===== src/rtl/uart_rx_frame_sampler.sv =====
// UART receive front end: 16x oversampled frame recovery with parity, framing and break
// detection, presenting each decoded frame on a valid/ready output register.
module uart_rx_frame_sampler #(
  parameter int unsigned OVERSAMPLE = 16,
  parameter int unsigned DIV_W      = 16,
  parameter int unsigned DATA_MAX   = 8
) (
  input  logic                clk,
  input  logic                rst,
  input  logic                rx_i,
  input  logic [DIV_W-1:0]    baud_div,
  input  logic [1:0]          cfg_data_bits,
  input  logic                cfg_parity_en,
  input  logic                cfg_parity_odd,
  input  logic                cfg_stop2,
  output logic                frame_valid,
  input  logic                frame_ready,
  output logic [DATA_MAX-1:0] frame_data,
  output logic                frame_parity_err,
  output logic                frame_framing_err,
  output logic                frame_break,
  output logic                overrun,
  output logic                busy
);

  localparam int unsigned TickW = $clog2(OVERSAMPLE);
  localparam int unsigned BitW  = $clog2(DATA_MAX);
  localparam int unsigned Mid   = OVERSAMPLE / 2;

  typedef enum logic [2:0] {
    StIdle, StStart, StData, StParity, StStop1, StStop2, StBrkWait
  } state_e;

  state_e              state_q, state_d;
  logic                sync1_q, sync2_q, rx_prev_q;
  logic [DIV_W-1:0]    div_cnt_q, div_max;
  logic [TickW-1:0]    tick_idx_q;
  logic                s7_q, s8_q;
  logic [BitW-1:0]     bit_cnt_q, bit_cnt_d, last_idx;
  logic [DATA_MAX-1:0] data_q, data_d;
  logic                par_bit_q, par_bit_d;
  logic                perr_q, perr_d, ferr_q, ferr_d, brk_q, brk_d;
  logic [1:0]          dbits_q;
  logic                par_en_q, par_odd_q, stop2_q;
  logic                rx_s, start_edge, tick_en, eval, bit_val, exp_par, is_brk, complete;

  logic                valid_q, out_perr_q, out_ferr_q, out_brk_q, overrun_q;
  logic [DATA_MAX-1:0] out_data_q;

  assign rx_s       = sync2_q;
  assign start_edge = (state_q == StIdle) && rx_prev_q && !rx_s;
  assign div_max    = (baud_div == '0) ? '0 : baud_div - DIV_W'(1);
  assign tick_en    = (div_cnt_q == '0) && (state_q != StIdle);
  assign eval       = tick_en && (tick_idx_q == TickW'(Mid + 1));
  assign bit_val    = (s7_q & s8_q) | (s7_q & rx_s) | (s8_q & rx_s);
  assign exp_par    = (^data_q) ^ par_odd_q;
  assign last_idx   = BitW'(4) + BitW'(dbits_q);
  assign is_brk     = (data_q == '0) && !par_bit_q && !bit_val;

  // Synchronizer, edge history and tick generator; the divider restarts on the start edge
  // so the sampling phase is anchored to it.
  always_ff @(posedge clk) begin
    if (rst) begin
      sync1_q    <= 1'b1;
      sync2_q    <= 1'b1;
      rx_prev_q  <= 1'b1;
      div_cnt_q  <= '0;
      tick_idx_q <= '0;
      s7_q       <= 1'b1;
      s8_q       <= 1'b1;
    end else begin
      sync1_q   <= rx_i;
      sync2_q   <= sync1_q;
      rx_prev_q <= sync2_q;
      if (start_edge || div_cnt_q == '0) div_cnt_q <= div_max;
      else                               div_cnt_q <= div_cnt_q - DIV_W'(1);
      // The start edge itself is tick 0 of the start bit.
      if (start_edge) begin
        tick_idx_q <= TickW'(1);
      end else if (tick_en) begin
        if (tick_idx_q == TickW'(OVERSAMPLE - 1)) tick_idx_q <= '0;
        else                                      tick_idx_q <= tick_idx_q + TickW'(1);
        if (tick_idx_q == TickW'(Mid - 1)) s7_q <= rx_s;
        if (tick_idx_q == TickW'(Mid))     s8_q <= rx_s;
      end
    end
  end

  always_ff @(posedge clk) begin
    if (rst) begin
      state_q   <= StIdle;
      bit_cnt_q <= '0;
      data_q    <= '0;
      par_bit_q <= 1'b0;
      perr_q    <= 1'b0;
      ferr_q    <= 1'b0;
      brk_q     <= 1'b0;
      dbits_q   <= '0;
      par_en_q  <= 1'b0;
      par_odd_q <= 1'b0;
      stop2_q   <= 1'b0;
    end else begin
      state_q   <= state_d;
      bit_cnt_q <= bit_cnt_d;
      data_q    <= data_d;
      par_bit_q <= par_bit_d;
      perr_q    <= perr_d;
      ferr_q    <= ferr_d;
      brk_q     <= brk_d;
      if (start_edge) begin
        dbits_q   <= cfg_data_bits;
        par_en_q  <= cfg_parity_en;
        par_odd_q <= cfg_parity_odd;
        stop2_q   <= cfg_stop2;
      end
    end
  end

  always_comb begin
    state_d   = state_q;
    bit_cnt_d = bit_cnt_q;
    data_d    = data_q;
    par_bit_d = par_bit_q;
    perr_d    = perr_q;
    ferr_d    = ferr_q;
    brk_d     = brk_q;
    complete  = 1'b0;
    unique case (state_q)
      StIdle: begin
        if (start_edge) begin
          state_d   = StStart;
          bit_cnt_d = '0;
          data_d    = '0;
          par_bit_d = 1'b0;
          perr_d    = 1'b0;
          ferr_d    = 1'b0;
          brk_d     = 1'b0;
        end
      end
      StStart: begin
        if (eval) state_d = bit_val ? StIdle : StData;
      end
      StData: begin
        if (eval) begin
          data_d[bit_cnt_q] = bit_val;
          if (bit_cnt_q == last_idx) state_d = par_en_q ? StParity : StStop1;
          else                       bit_cnt_d = bit_cnt_q + BitW'(1);
        end
      end
      StParity: begin
        if (eval) begin
          par_bit_d = bit_val;
          perr_d    = (bit_val != exp_par);
          state_d   = StStop1;
        end
      end
      StStop1: begin
        if (eval) begin
          ferr_d = !bit_val;
          brk_d  = is_brk;
          if (stop2_q) begin
            state_d = StStop2;
          end else begin
            complete = 1'b1;
            state_d  = is_brk ? StBrkWait : StIdle;
          end
        end
      end
      StStop2: begin
        if (eval) begin
          ferr_d   = ferr_q | !bit_val;
          complete = 1'b1;
          state_d  = brk_q ? StBrkWait : StIdle;
        end
      end
      StBrkWait: begin
        if (rx_s) state_d = StIdle;
      end
      default: state_d = StIdle;
    endcase
  end

  // A completing frame may load in the same cycle the held one is accepted.
  always_ff @(posedge clk) begin
    if (rst) begin
      valid_q    <= 1'b0;
      out_data_q <= '0;
      out_perr_q <= 1'b0;
      out_ferr_q <= 1'b0;
      out_brk_q  <= 1'b0;
      overrun_q  <= 1'b0;
    end else begin
      overrun_q <= 1'b0;
      if (complete) begin
        if (!valid_q || frame_ready) begin
          valid_q    <= 1'b1;
          out_data_q <= data_d;
          out_perr_q <= perr_d;
          out_ferr_q <= ferr_d;
          out_brk_q  <= brk_d;
        end else begin
          overrun_q <= 1'b1;
        end
      end else if (valid_q && frame_ready) begin
        valid_q <= 1'b0;
      end
    end
  end

  assign frame_valid       = valid_q;
  assign frame_data        = out_data_q;
  assign frame_parity_err  = out_perr_q;
  assign frame_framing_err = out_ferr_q;
  assign frame_break       = out_brk_q;
  assign overrun           = overrun_q;
  assign busy              = (state_q != StIdle);

endmodule


===== config.mk =====
export PLATFORM = asap7
export DESIGN_NAME = uart_rx_frame_sampler
export DESIGN_NICKNAME = d
export VERILOG_FILES = /design/src/rtl/uart_rx_frame_sampler.sv
export SDC_FILE = /design/constraint.sdc
export NUM_CORES = 1
export LEC_CHECK = 0
export BUFFER_PORTS_ARGS = -buffer_cell BUFx2_ASAP7_75t_R
export CORE_MARGIN = 1
export CORE_UTILIZATION = 48
export CORNER = BC
export DETAILED_ROUTE_END_ITERATION = 7
export MAX_ROUTING_LAYER = M5
export PLACE_DENSITY = 0.71
export SLEW_MARGIN = 15
export SYNTH_ARGS = -nofsm -noshare
export SYNTH_HDL_FRONTEND = slang
export SYNTH_SLANG_ARGS = --single-unit

===== constraint.sdc =====
# times in ps, capacitances in fF
create_clock -name clk -period 220 [get_ports clk]
set_clock_uncertainty 5 [all_clocks]
set_input_delay 44 -clock clk [delete_from_list [all_inputs] [get_ports clk]]
set_output_delay 44 -clock clk [all_outputs]
set_load 3 [all_outputs]

# Word-level counts from Yosys, hierarchy flattened
# Cells that the tools add are included.
[totals]
word_cells = 146
output_inout_bits = 14
ff_bits = 61
[classes]
magnitude_cmp = 2
n_eq_ne = 22
bitwise = 9
n_addsub = 5
n_reduce_logical = 33
muxes = 50
[ops]
columns = ["cell", "count"]
rows = [
  ["$mux W3", 15],
  ["$logic_not A16 Y1", 2],
  ["$mux W16", 2],
  ["$sub A16 B1 Y16 const B", 2],
  ["$pmux W3 S7", 1],
  ["$mux W1", 19],
  ["$ne A2 B2 Y1 const B", 9],
  ["$mux W8", 2],
  ["$pmux W8 S2", 1],
  ["$eq A4 B4 Y1 const B", 3],
  ["$eq A3 B3 Y1 const B", 3],
  ["$reduce_and A3 Y1", 3],
  ["$bwmux W8", 1],
  ["$logic_and A1 B1 Y1", 8],
  ["$logic_not A8 Y1", 1],
  ["$pmux W1 S2", 4],
  ["$reduce_and A8 Y1", 1],
  ["$reduce_bool A2 Y1", 4],
  ["$reduce_xor A8 Y1", 1],
  ["$eq A3 B2 Y1 const B", 2],
  ["$pmux W3 S2", 1],
  ["$add A4 B1 Y4 const B", 1],
  ["$eq A4 B3 Y1 const B", 1],
  ["$logic_not A1 Y1", 4],
  ["22 further kinds", 30],
]

# Depth between registers and ports, before layout
# Gate-level depths: netlist of the first run.
[depth]
depth_word = 9
ltp_mapped = 8
mapped_depth_nobuf = 6

# Worst setup path before layout of the first run
# No wires, ideal clock.
[synth_path]
kind = "reg2reg"
from = "register div_cnt_q[3]"
to = "register data_q[7]"
synth_period_minus_slack_ps = 227.7
stages_incl_launch_ff = 8
path_slack_ps = -7.7
required_ps = 199.9
arrival_ps = 207.5
cell_sequence = "DFFHQNx1 > AND4x1 > AND3x1 > BUFx3 > AND2x2 > BUFx4f > AND5x1 > OA31x2"
[synth_via]
elab_chain_cells = 5
[synth_rtl]
columns = ["element", "line", "text"]
rows = [
  ["start: declaration", "36", "logic [DIV_W-1:0] div_cnt_q, div_max;"],
  ["start signal: assignment", "75", "if (start_edge || div_cnt_q == '0) div_cnt_q <= div_max;"],
  ["start signal: assignment", "76", "else div_cnt_q <= div_cnt_q - DIV_W'(1);"],
  ["$logic_not A16 Y1", "53", "assign tick_en = (div_cnt_q == '0) && (state_q != StIdle);"],
  ["$logic_and A1 B1 Y1", "53", ""],
  ["$logic_and A1 B1 Y1", "54", "assign eval = tick_en && (tick_idx_q == TickW'(Mid + 1));"],
  ["$mux W8", "144", "if (eval) begin"],
  ["$pmux W8 S2", "128", "unique case (state_q)"],
  ["end signal: assignment", "105", "data_q <= data_d;"],
  ["end: declaration", "40", "logic [DATA_MAX-1:0] data_q, data_d;"],
]
# No other way between the ends.
# A chain may end at the register's enable or synchronous reset.

# Worst setup path in the final report of the first run
[layout_path]
from = "register state_q[2]"
to = "register div_cnt_q[3]"
[layout_via]
elab_chain_cells = 5
[layout_rtl]
columns = ["element", "line", "text"]
rows = [
  ["start: declaration", "34", "state_e state_q, state_d;"],
  ["start signal: assignment", "91", "state_q <= StIdle;"],
  ["start signal: assignment", "103", "state_q <= state_d;"],
  ["$logic_not A3 Y1", "51", "assign start_edge = (state_q == StIdle) && rx_prev_q && !rx_s;"],
  ["$logic_and A1 B1 Y1 (2 in a row)", "51", ""],
  ["$logic_or A1 B1 Y1", "75", ""],
  ["$mux W16", "75", ""],
]
# No other way between the ends.

==> results.txt, run 1 <==
status: completed
Core ar.: 114 sq um
DRC Markers: 0
Worst Path Required: 257 ps
syn nets: 474
gr ovfl total: 0
final core occ: 57.6%
vias in the first global route: 3966
Final Slew Violations: 0
fin cells: 599
Fin. Hold Viols: 0
FF+latch count, synth: 61
root buffer cell: BUFx4
hold buffer count at CTS: 0
average size of a mapped cell: 0.126 sq um
initial core utilization: 49.9%
Post-Route WL: 1080 microns
M4 wire length: 73 microns
number of nets in the layout: 546
fin crit period: 210 ps
Total Neg Setup Slack: 0 ps
Max IR drop VDD: 8.14 mV
first-pass GRT wire length: 1780 microns
row count: 39
CTS tree: done
via/cell ratio: 7.07
GPL Wtd Cong: 0.620
M2 wire length: 440 microns
area of the mapped netlist: 56.8 sq um
critical-path maximum fanout: 16
placed wire-length estimate: 827 microns
WL M3: 544 microns
final worst slack: 9.89 ps
Mapped Cells: 449
CP delay by family, top: simple AND/OR/NAND/NOR gates
chip height: 12.9 microns
Setup Crit Path Kind: flop to flop
most common cell after layout, fill and taps aside: DFFHQNx1
maximum capacitance violations: 0
Achievable Freq: 4.76 GHz
largest net degree at the start of global routing: 23
PD cells: 24800 mW/mm^2
worst hold path type: primary input to flop
Port Buffers: 38
CP bufs+invs: 0
CP max stage cell: DFFHQNx1
area grow syn2layout: 15.4%
CP peak stage delay: 49 ps
Leak: 45.4 nW
post_cts resized: 0
dpl cell area: 64.4 sq um
unrepaired setup endpoints after global routing: false
DR pass1 iterations: 3
most frequent cells in the layout: DFFHQNx1 (61), BUFx3 (48), INVx1 (42)
crit end category: flop
worst slew pin tran: 84.4 ps
antenna cells: 0
Worst setup SP type: flop
post-route ant nets: 0
dpl ws: 0.0412 ps
CP Cell Sequence: AND3x2, AND3x1, AOI21x1, AND2x2, OA21x2
Max-Slew Margin vs Limit: 73.6%
Yosys warnings: 1
Worst-Skew Late Latency: 45 ps
Tot GR Track Use: 10.7%
DR vias: 4234
final setup fails: 0
CTS sink cnt: 61
H-tree depth: 3
DP Cell Count: 588
share of layout cells above drive strength 1: 43.4%
worst-case clock buffer depth: 2
Initial DRC Count: 76
Synth async-reset ratio: 0%
final worst path period share: 95.5%
Post-CTS Setup Inserts: 0
width of the die: 12.9 microns
Yosys cell types: 40
Primary FF master, synth: DFFHQNx1
Avg WL per Cell: 1.80 microns
crit path DAT: 247 ps
Num CTS Buffers: 9
post-route cell area: 65.5 sq um
die area: 166 sq um
I/O pin total: 39
Seq/Total Area, Yosys: 31.3%
max layer used: M5
CTS clk-pin slew, worst paths: 14 ps
state kept, by name, summed over array words and instances, names as in the netlist, 2 cells and up:
signal / count
dbits_q: 2
frame_data: 8
data_q: 8
div_cnt_q: 16
tick_idx_q: 4
bit_cnt_q: 3
state_q: 3
cell usage after synthesis, types with 15 or more instances:
cell type,number,area (sq um)
AND2x2,20,1.75
AND3x1,38,3.32
AND4x1,16,1.63
AO21x1,25,2.19
AOI21x1,28,3.27
BUFx2,19,1.39
DFFHQNx1,61,17.8
INVx1,42,1.84
NAND2x1,19,1.66
NOR2x1,15,1.31
OA211x2,24,2.80
OA21x2,27,2.76
OR3x1,15,1.31
XNOR2x2,27,4.33
worst reg2reg max path, delay by kind of cell, from the launching register on:
| kind | cells | stage delay [ps] |
|---|---|---|
| AOI/OAI and AO/OA | 2 | 53 |
| DFF | 1 | 49 |
| and+or+nand+nor | 3 | 99 |
through the flow:
stage / total power, mW / hold slack, ps
global placement: 1.38 / 25.7
global route: 1.68 / 4.67
finish: 1.63 / 7.63
detailed placement: 1.39 / 26.0
floorplan: 1.22 / 25.4
CTS: 1.63 / 6.05
where the power goes:
part	internal [mW]	leakage [nW]	total [mW]	switching, mW
clock	0.114	0.815	0.247	0.132
combinational	0.437	34.8	0.836	0.399
sequential	0.508	9.82	0.544	0.0355
total	1.06	45.4	1.63	0.567
per-layer routing:
metal / track usage, % / vias up
M3: 16.9 / 204
M1: - / 1738
M6: - / 0
M4: 1.45 / 25
M2: 19.0 / 2267
M7: - / -
M5: 2.69 / 0
final timing paths:
kind                            slack, ps        from  cells after the start      endpoint
worst max-delay path                   10  state_q[2]                      5  div_cnt_q[3]
worst min-delay path                    8        rx_i                      2       sync1_q
worst max register to register         10  state_q[2]                      5  div_cnt_q[3]
worst min register to register         24     sync1_q                      1          rx_s
area by class of cell:
class / count / area, sq um
flip-flops and latches: 61 / 17.8
clock buffers: 11 / 1.11
repair buffers: 89 / 7.41
multi-input cells: 317 / 35.0
well taps: 78 / 2.27
inverters: 43 / 1.91
fillers: 620 / 48.2
kinds of logic (layout without fill, tap and decap cells):
| group | count (synthesis) | count (layout) | share of synthesized area [%] |
|---|---|---|---|
| adder cells (fa/ha/maj) | 2 | 2 | 0.462 |
| flip-flops | 61 | 61 | 31.3 |
| AND/OR/NAND/NOR | 163 | 163 | 27.7 |
| XOR/XNOR | 31 | 31 | 8.76 |
| AO/OA/AOI/OAI | 121 | 121 | 24.3 |
| buffers and inverters | 71 | 143 | 7.45 |
Note: power is estimated with default switching activity, not from simulation.
==> inputs of run 2 (changes only) <==
--- a/config.mk
+++ b/config.mk
@@ -6,7 +6,7 @@
 export NUM_CORES = 1
 export LEC_CHECK = 0
 export BUFFER_PORTS_ARGS = -buffer_cell BUFx2_ASAP7_75t_R
-export CORE_MARGIN = 1
+export CORE_MARGIN = 2
 export CORE_UTILIZATION = 48
 export CORNER = BC
 export DETAILED_ROUTE_END_ITERATION = 7
==> constraint.sdc (replaced) <==
# times in ps, capacitances in fF
create_clock -name clk -period 220 [get_ports clk]
set_clock_uncertainty 5 [all_clocks]
set_input_delay 0 -clock clk [delete_from_list [all_inputs] [get_ports clk]]
set_output_delay 0 -clock clk [all_outputs]
set_load 3 [all_outputs]
==> results.txt, run 2 (synthesis results as in run 1) <==
status: completed
PD cells: 25000 mW/mm^2 (+0.57%)
die area: 221 sq um (+33%)
initial core utilization: 49.9% (unchanged)
worst-case clock buffer depth: 2 (unchanged)
post-route ant nets: 0 (unchanged)
crit path DAT: 247 ps (about the same)
I/O pin total: 39 (unchanged)
H-tree depth: 3 (unchanged)
beginning of the worst hold path: baud_div[15]
Port Buffers: 38 (unchanged)
Tot GR Track Use: 8.53% (-2.2 points)
hold path depth: 4 (+2)
Min-Delay Endpoint: div_cnt_q[15]
GPL Wtd Cong: 0.667 (+7.5%)
total power: 1.73 mW (+6.3%)
Max-Slew Margin vs Limit: 73.7% (+0.099 points)
FF-to-FF path depth: 6 (+1)
antenna cells: 0 (unchanged)
CTS clk-pin slew, worst paths: 15 ps (about the same)
vias in the first global route: 4222 (+6.5%)
WHS: 1.92 ps (-5.71 ps)
width of the die: 14.9 microns (+16%)
final worst path period share: 94.5% (-0.97 points)
share of layout cells above drive strength 1: 48.1% (+4.7 points)
critical-path maximum fanout: 10 (-6)
Avg WL per Cell: 1.85 microns (+2.7%)
CP delay by family, top: simple AND/OR/NAND/NOR gates
final setup fails: 0 (unchanged)
Setup Crit Path Kind: flop to flop
worst hold path type: primary input to flop
Max IR drop VDD: 7.93 mV (-2.5%)
Num CTS Buffers: 9 (unchanged)
area grow syn2layout: 21.9%
Worst-Skew Late Latency: 46 ps (about the same)
Achievable Freq: 4.81 GHz (+1.0%)
CP bufs+invs: 1 (+1)
number of nets in the layout: 588 (+7.7%)
CTS tree: done
worst slew pin tran: 84.0 ps (-0.315 ps)
Core ar.: 114 sq um (unchanged)
fill cell count: 580 (-6.5%)
Fin. Hold Viols: 0 (unchanged)
maximum capacitance violations: 0 (unchanged)
Final Slew Violations: 0 (unchanged)
Leak: 48.0 nW (+5.6%)
DR pass1 iterations: 4 (+1)
crit end category: flop
Worst setup SP type: flop
DR vias: 4416 (+4.3%)
first-pass GRT wire length: 1960 microns (+10%)
most common cell after layout, fill and taps aside: BUFx2
CP max stage cell: DFFHQNx1
most flop-heavy register: div_cnt_q
Crit Reg-Reg Startpoint: div_cnt_q[5]
DRC Markers: 0 (unchanged)
RR Endpoint: state_q[2]
Worst Path Required: 259 ps (+3 ps)
largest net degree at the start of global routing: 23 (unchanged)
Post-Route WL: 1190 microns (+10%)
placed wire-length estimate: 890 microns (+7.5%)
fin crit period: 208 ps (-2.14 ps)
CTS sink cnt: 61 (unchanged)
via/cell ratio: 6.86 (-3.0%)
CP Cell Sequence: AND4x2, AND3x2, BUFx3, AOI21x1, OR4x1, OA211x2
row count: 39 (unchanged)
unrepaired setup endpoints after global routing: false
most frequent cells in the layout: BUFx2 (90), DFFHQNx1 (61), INVx1 (42)
Initial DRC Count: 202 (+170%)
CP peak stage delay: 41 ps (-8 ps)
Total Neg Setup Slack: 0 ps (unchanged)
chip height: 14.9 microns (+16%)
final core occ: 60.8% (+3.3 points)
number of flip-flops in the largest register: 16 (unchanged)
worst reg2reg setup slack: 12 ps (+2 ps)
gr ovfl total: 0 (unchanged)
root buffer cell: BUFx4
## run 2: changes by cell type in the layout (fill, tap and decap cells not counted)
cell | before | now
BUFx2 | 39 | 90
AND3x2 | 1 | 2
BUFx6f | 3 | 6
AND3x1 | 38 | 37
BUFx3 | 48 | 36
BUFx4f | 1 | 2
BUFx12 | 0 | 2
## run 2: worst max path at each step
stage,slack [ps],to,from,cells past startpoint
2_1_floorplan,-1,data_q[7],div_cnt_q[0],8
3_3_place_gp,2,state_q[2],div_cnt_q[5],6
3_5_place_dp,-2,state_q[2],div_cnt_q[5],6
4_1_cts,3,state_q[2],div_cnt_q[5],6
5_1_grt,6,state_q[2],div_cnt_q[7],6
6_report,12,state_q[2],div_cnt_q[5],6
## run 2: power by group
group          total (mW)  switching (mW)  internal (mW)
logic               0.857           0.408          0.449
clock network       0.330           0.144          0.186
registers           0.542          0.0335          0.508
## run 2: metal layers
layer | routed length, microns | global-route usage, % | vias up
M7 | 0 | - | -
M6 | 0 | - | 0
M5 | 39 | 2.57 | 0
M4 | 95 | 1.64 | 32
M3 | 588 | 13.2 | 219
M2 | 470 | 14.3 | 2340
M1 | - | - | 1825
## run 2: final cells by class
cell class	count	area (sq um)	area share [%]
Inverter	43	1.91	2.76
Timing Repair Buffer	131	10.5	15.2
Clock buffer	14	1.69	2.44
Multi-Input combinational cell	317	35.0	50.6
Sequential cell	61	17.8	25.7
Tap cell	78	2.27	3.29
## run 2: worst min-delay path, delay by kind of cell
family                 cells  cell delay, ps
AO/OA/AOI/OAI              2              41
buffers and inverters      2              24
## run 2: timing repair
action | CTS | global route
setup endpoints to repair | 0 | 5
endpoints found under the hold margin | 47 | 0
hold buffers | 51 | 0
setup buffers | 0 | 0
gates resized for setup | 0 | 1
## run 2: through the flow
step                      setup WS, ps  std cells  instance area, sq um
after floorplan                  -1.16        449                  57.1
after global placement            2.15        579                  63.8
after detailed placement         -2.03        579                  63.8
after CTS                         3.18        644                  69.2
after global routing              6.09        644                  69.2
final                             12.0        644                  69.2
==> inputs of run 3 (changes only) <==
--- a/config.mk
+++ b/config.mk
@@ -6,6 +6,7 @@
 export NUM_CORES = 1
 export LEC_CHECK = 0
 export BUFFER_PORTS_ARGS = -buffer_cell BUFx2_ASAP7_75t_R
+export CAP_MARGIN = 30
 export CORE_MARGIN = 2
 export CORE_UTILIZATION = 48
 export CORNER = BC
==> constraint.sdc (replaced) <==
# times in ps, capacitances in fF
create_clock -name clk -period 220 [get_ports clk]
set_clock_uncertainty 5 [all_clocks]
set_input_delay 33 -clock clk [delete_from_list [all_inputs] [get_ports clk]]
set_output_delay 33 -clock clk [all_outputs]
set_load 3 [all_outputs]
==> results.txt, run 3 (synthesis results as in run 1) <==
CP peak stage delay: 41 ps (about the same)
WL M3: 559 microns (-4.9%)
first-pass GRT wire length: 1840 microns (-6.1%)
fill cell count: 630 (+8.6%)
Num CTS Buffers: 9 (unchanged)
width of the die: 14.9 microns (unchanged)
crit path DAT: 244 ps (-3 ps)
root buffer cell: BUFx4
crit end category: flop
final core occ: 58.1% (-2.7 points)
share of layout cells above drive strength 1: 43.8% (-4.2 points)
Total Neg Setup Slack: 0 ps (unchanged)
Port Buffers: 38 (unchanged)
Post-Route WL: 1130 microns (-5.4%)
Achievable Freq: 4.76 GHz (-1.1%)
area grow syn2layout: 16.4%
post-route ant nets: 0 (unchanged)
Max IR drop VDD: 7.93 mV (-0.11%)
total power: 1.70 mW (-1.8%)
DRC Markers: 0 (unchanged)
vias in the first global route: 3981 (-5.7%)
initial core utilization: 49.9% (unchanged)
most frequent cells in the layout: DFFHQNx1 (61), BUFx2 (46), INVx1 (42)
number of flip-flops in the largest register: 16 (unchanged)
max layer used: M5
Fin. Hold Viols: 0 (unchanged)
die area: 221 sq um (unchanged)
gr ovfl total: 0 (unchanged)
dpl cell area: 64.1 sq um (+0.55%)
Leak: 45.9 nW (-4.4%)
Max-Slew Margin vs Limit: 81.4% (+7.7 points)
most flop-heavy register: div_cnt_q
antenna cells: 0 (unchanged)
Min-Delay Endpoint: div_cnt_q[14]
worst reg2reg setup slack: 10 ps (-2 ps)
row count: 39 (unchanged)
CP max stage cell: DFFHQNx1
CP dominant cell by count: AND3x1
Final Slew Violations: 0 (unchanged)
Core ar.: 114 sq um (unchanged)
maximum capacitance violations: 0 (unchanged)
PD cells: 25700 mW/mm^2 (+2.8%)
largest net degree at the start of global routing: 41 (+78%)
chip height: 14.9 microns (unchanged)
RR Endpoint: bit_cnt_q[1]
Initial DRC Count: 125 (-38%)
CP bufs+invs: 0 (-1)
CTS clk-pin slew, worst paths: 15 ps (about the same)
Tot GR Track Use: 8.12% (-0.41 points)
final setup fails: 0 (unchanged)
post-route cell area: 66.1 sq um (-4.5%)
placed wire-length estimate: 858 microns (-3.6%)
unrepaired setup endpoints after global routing: false
DR pass1 iterations: 4 (unchanged)
I/O pin total: 39 (unchanged)
status: completed
most common cell after layout, fill and taps aside: DFFHQNx1
Worst Path Required: 254 ps (-5 ps)
H-tree depth: 3 (unchanged)
FF-to-FF path depth: 5 (-1)
worst slew pin tran: 59.5 ps (-24.6 ps)
GPL Wtd Cong: 0.650 (-2.6%)
M2 wire length: 441 microns (-6.2%)
hold path depth: 3 (-1)
Avg WL per Cell: 1.87 microns (+1.1%)
DR vias: 4216 (-4.5%)
Worst-Skew Late Latency: 47 ps (about the same)
worst-case clock buffer depth: 2 (unchanged)
via/cell ratio: 6.99 (+2.0%)
worst hold path type: primary input to flop
Crit Reg-Reg Startpoint: div_cnt_q[5]
Worst setup SP type: flop
fin crit period: 210 ps (+2.30 ps)
CP Cell Sequence: AND4x2, AND3x1, AND3x1, AND5x1, AO22x1
CTS tree: done
CTS sink cnt: 61 (unchanged)
number of nets in the layout: 545 (-7.3%)
CP delay by family, top: simple AND/OR/NAND/NOR gates
critical-path maximum fanout: 9 (-1)
final worst path period share: 95.6% (+1.0 points)
Setup Crit Path Kind: flop to flop
M4 wire length: 94 microns (-1.1%)
beginning of the worst hold path: baud_div[14]
[run 3: changes by cell type in the layout (fill, tap and decap cells not counted), sizes merged]
cell / delta
BUF: -41
[run 3: area by class of cell]
class / count / area, sq um / area share, %
Inverter: 43 / 1.91 / 2.89
Clock buffer: 16 / 1.68 / 2.54
Timing Repair Buffer: 88 / 7.44 / 11.3
Tap cell: 78 / 2.27 / 3.44
Sequential cell: 61 / 17.8 / 26.9
Multi-Input combinational cell: 317 / 35.0 / 53.0
[run 3: through the flow]
| stage | instances | setup WS, ps | hold WS, ps |
|---|---|---|---|
| 6_report | 603 | 9.74 | 2.07 |
| 5_1_grt | 603 | 4.43 | 0.809 |
| 4_1_cts | 602 | 9.84 | 0.0536 |
| 3_5_place_dp | 583 | 1.65 | 25.6 |
| 3_3_place_gp | 583 | 4.87 | 25.7 |
| 2_1_floorplan | 449 | -1.16 | 25.4 |
[run 3: worst register-to-register path: cells and delay by family (launching register included)]
family | cells | stage delay (ps)
compound gates | 1 | 18
simple gates | 4 | 139
flops | 1 | 41
[run 3: routing by layer]
layer / vias up / track usage (%)
M5: 0 / 2.45
M4: 28 / 1.94
M3: 176 / 12.5
M7: - / -
M1: 1741 / -
M2: 2271 / 13.4
M6: 0 / -
[run 3: report_power, final]
part,internal [mW],total (mW),switching [mW]
Sequential,0.508,0.542,0.0340
Combinational,0.437,0.837,0.400
Clock,0.172,0.318,0.145
[run 3: repair_timing]
item                                   4_1_cts  5_1_grt
setup buffers                                0        0
hold buffers                                 3        1
resized for setup                            0        0
endpoints found under the hold margin        3        1
[run 3: how the worst max path moves through the flow]
stage / start / to / slack, ps / cells after the start
final: div_cnt_q[5] / bit_cnt_q[1] / 10 / 5
after global routing: div_cnt_q[5] / bit_cnt_q[1] / 4 / 5
after CTS: div_cnt_q[5] / bit_cnt_q[1] / 10 / 5
after detailed placement: baud_div[3] / div_cnt_q[0] / 2 / 7
after global placement: baud_div[3] / div_cnt_q[0] / 5 / 7
after floorplan: div_cnt_q[0] / data_q[7] / -1 / 8
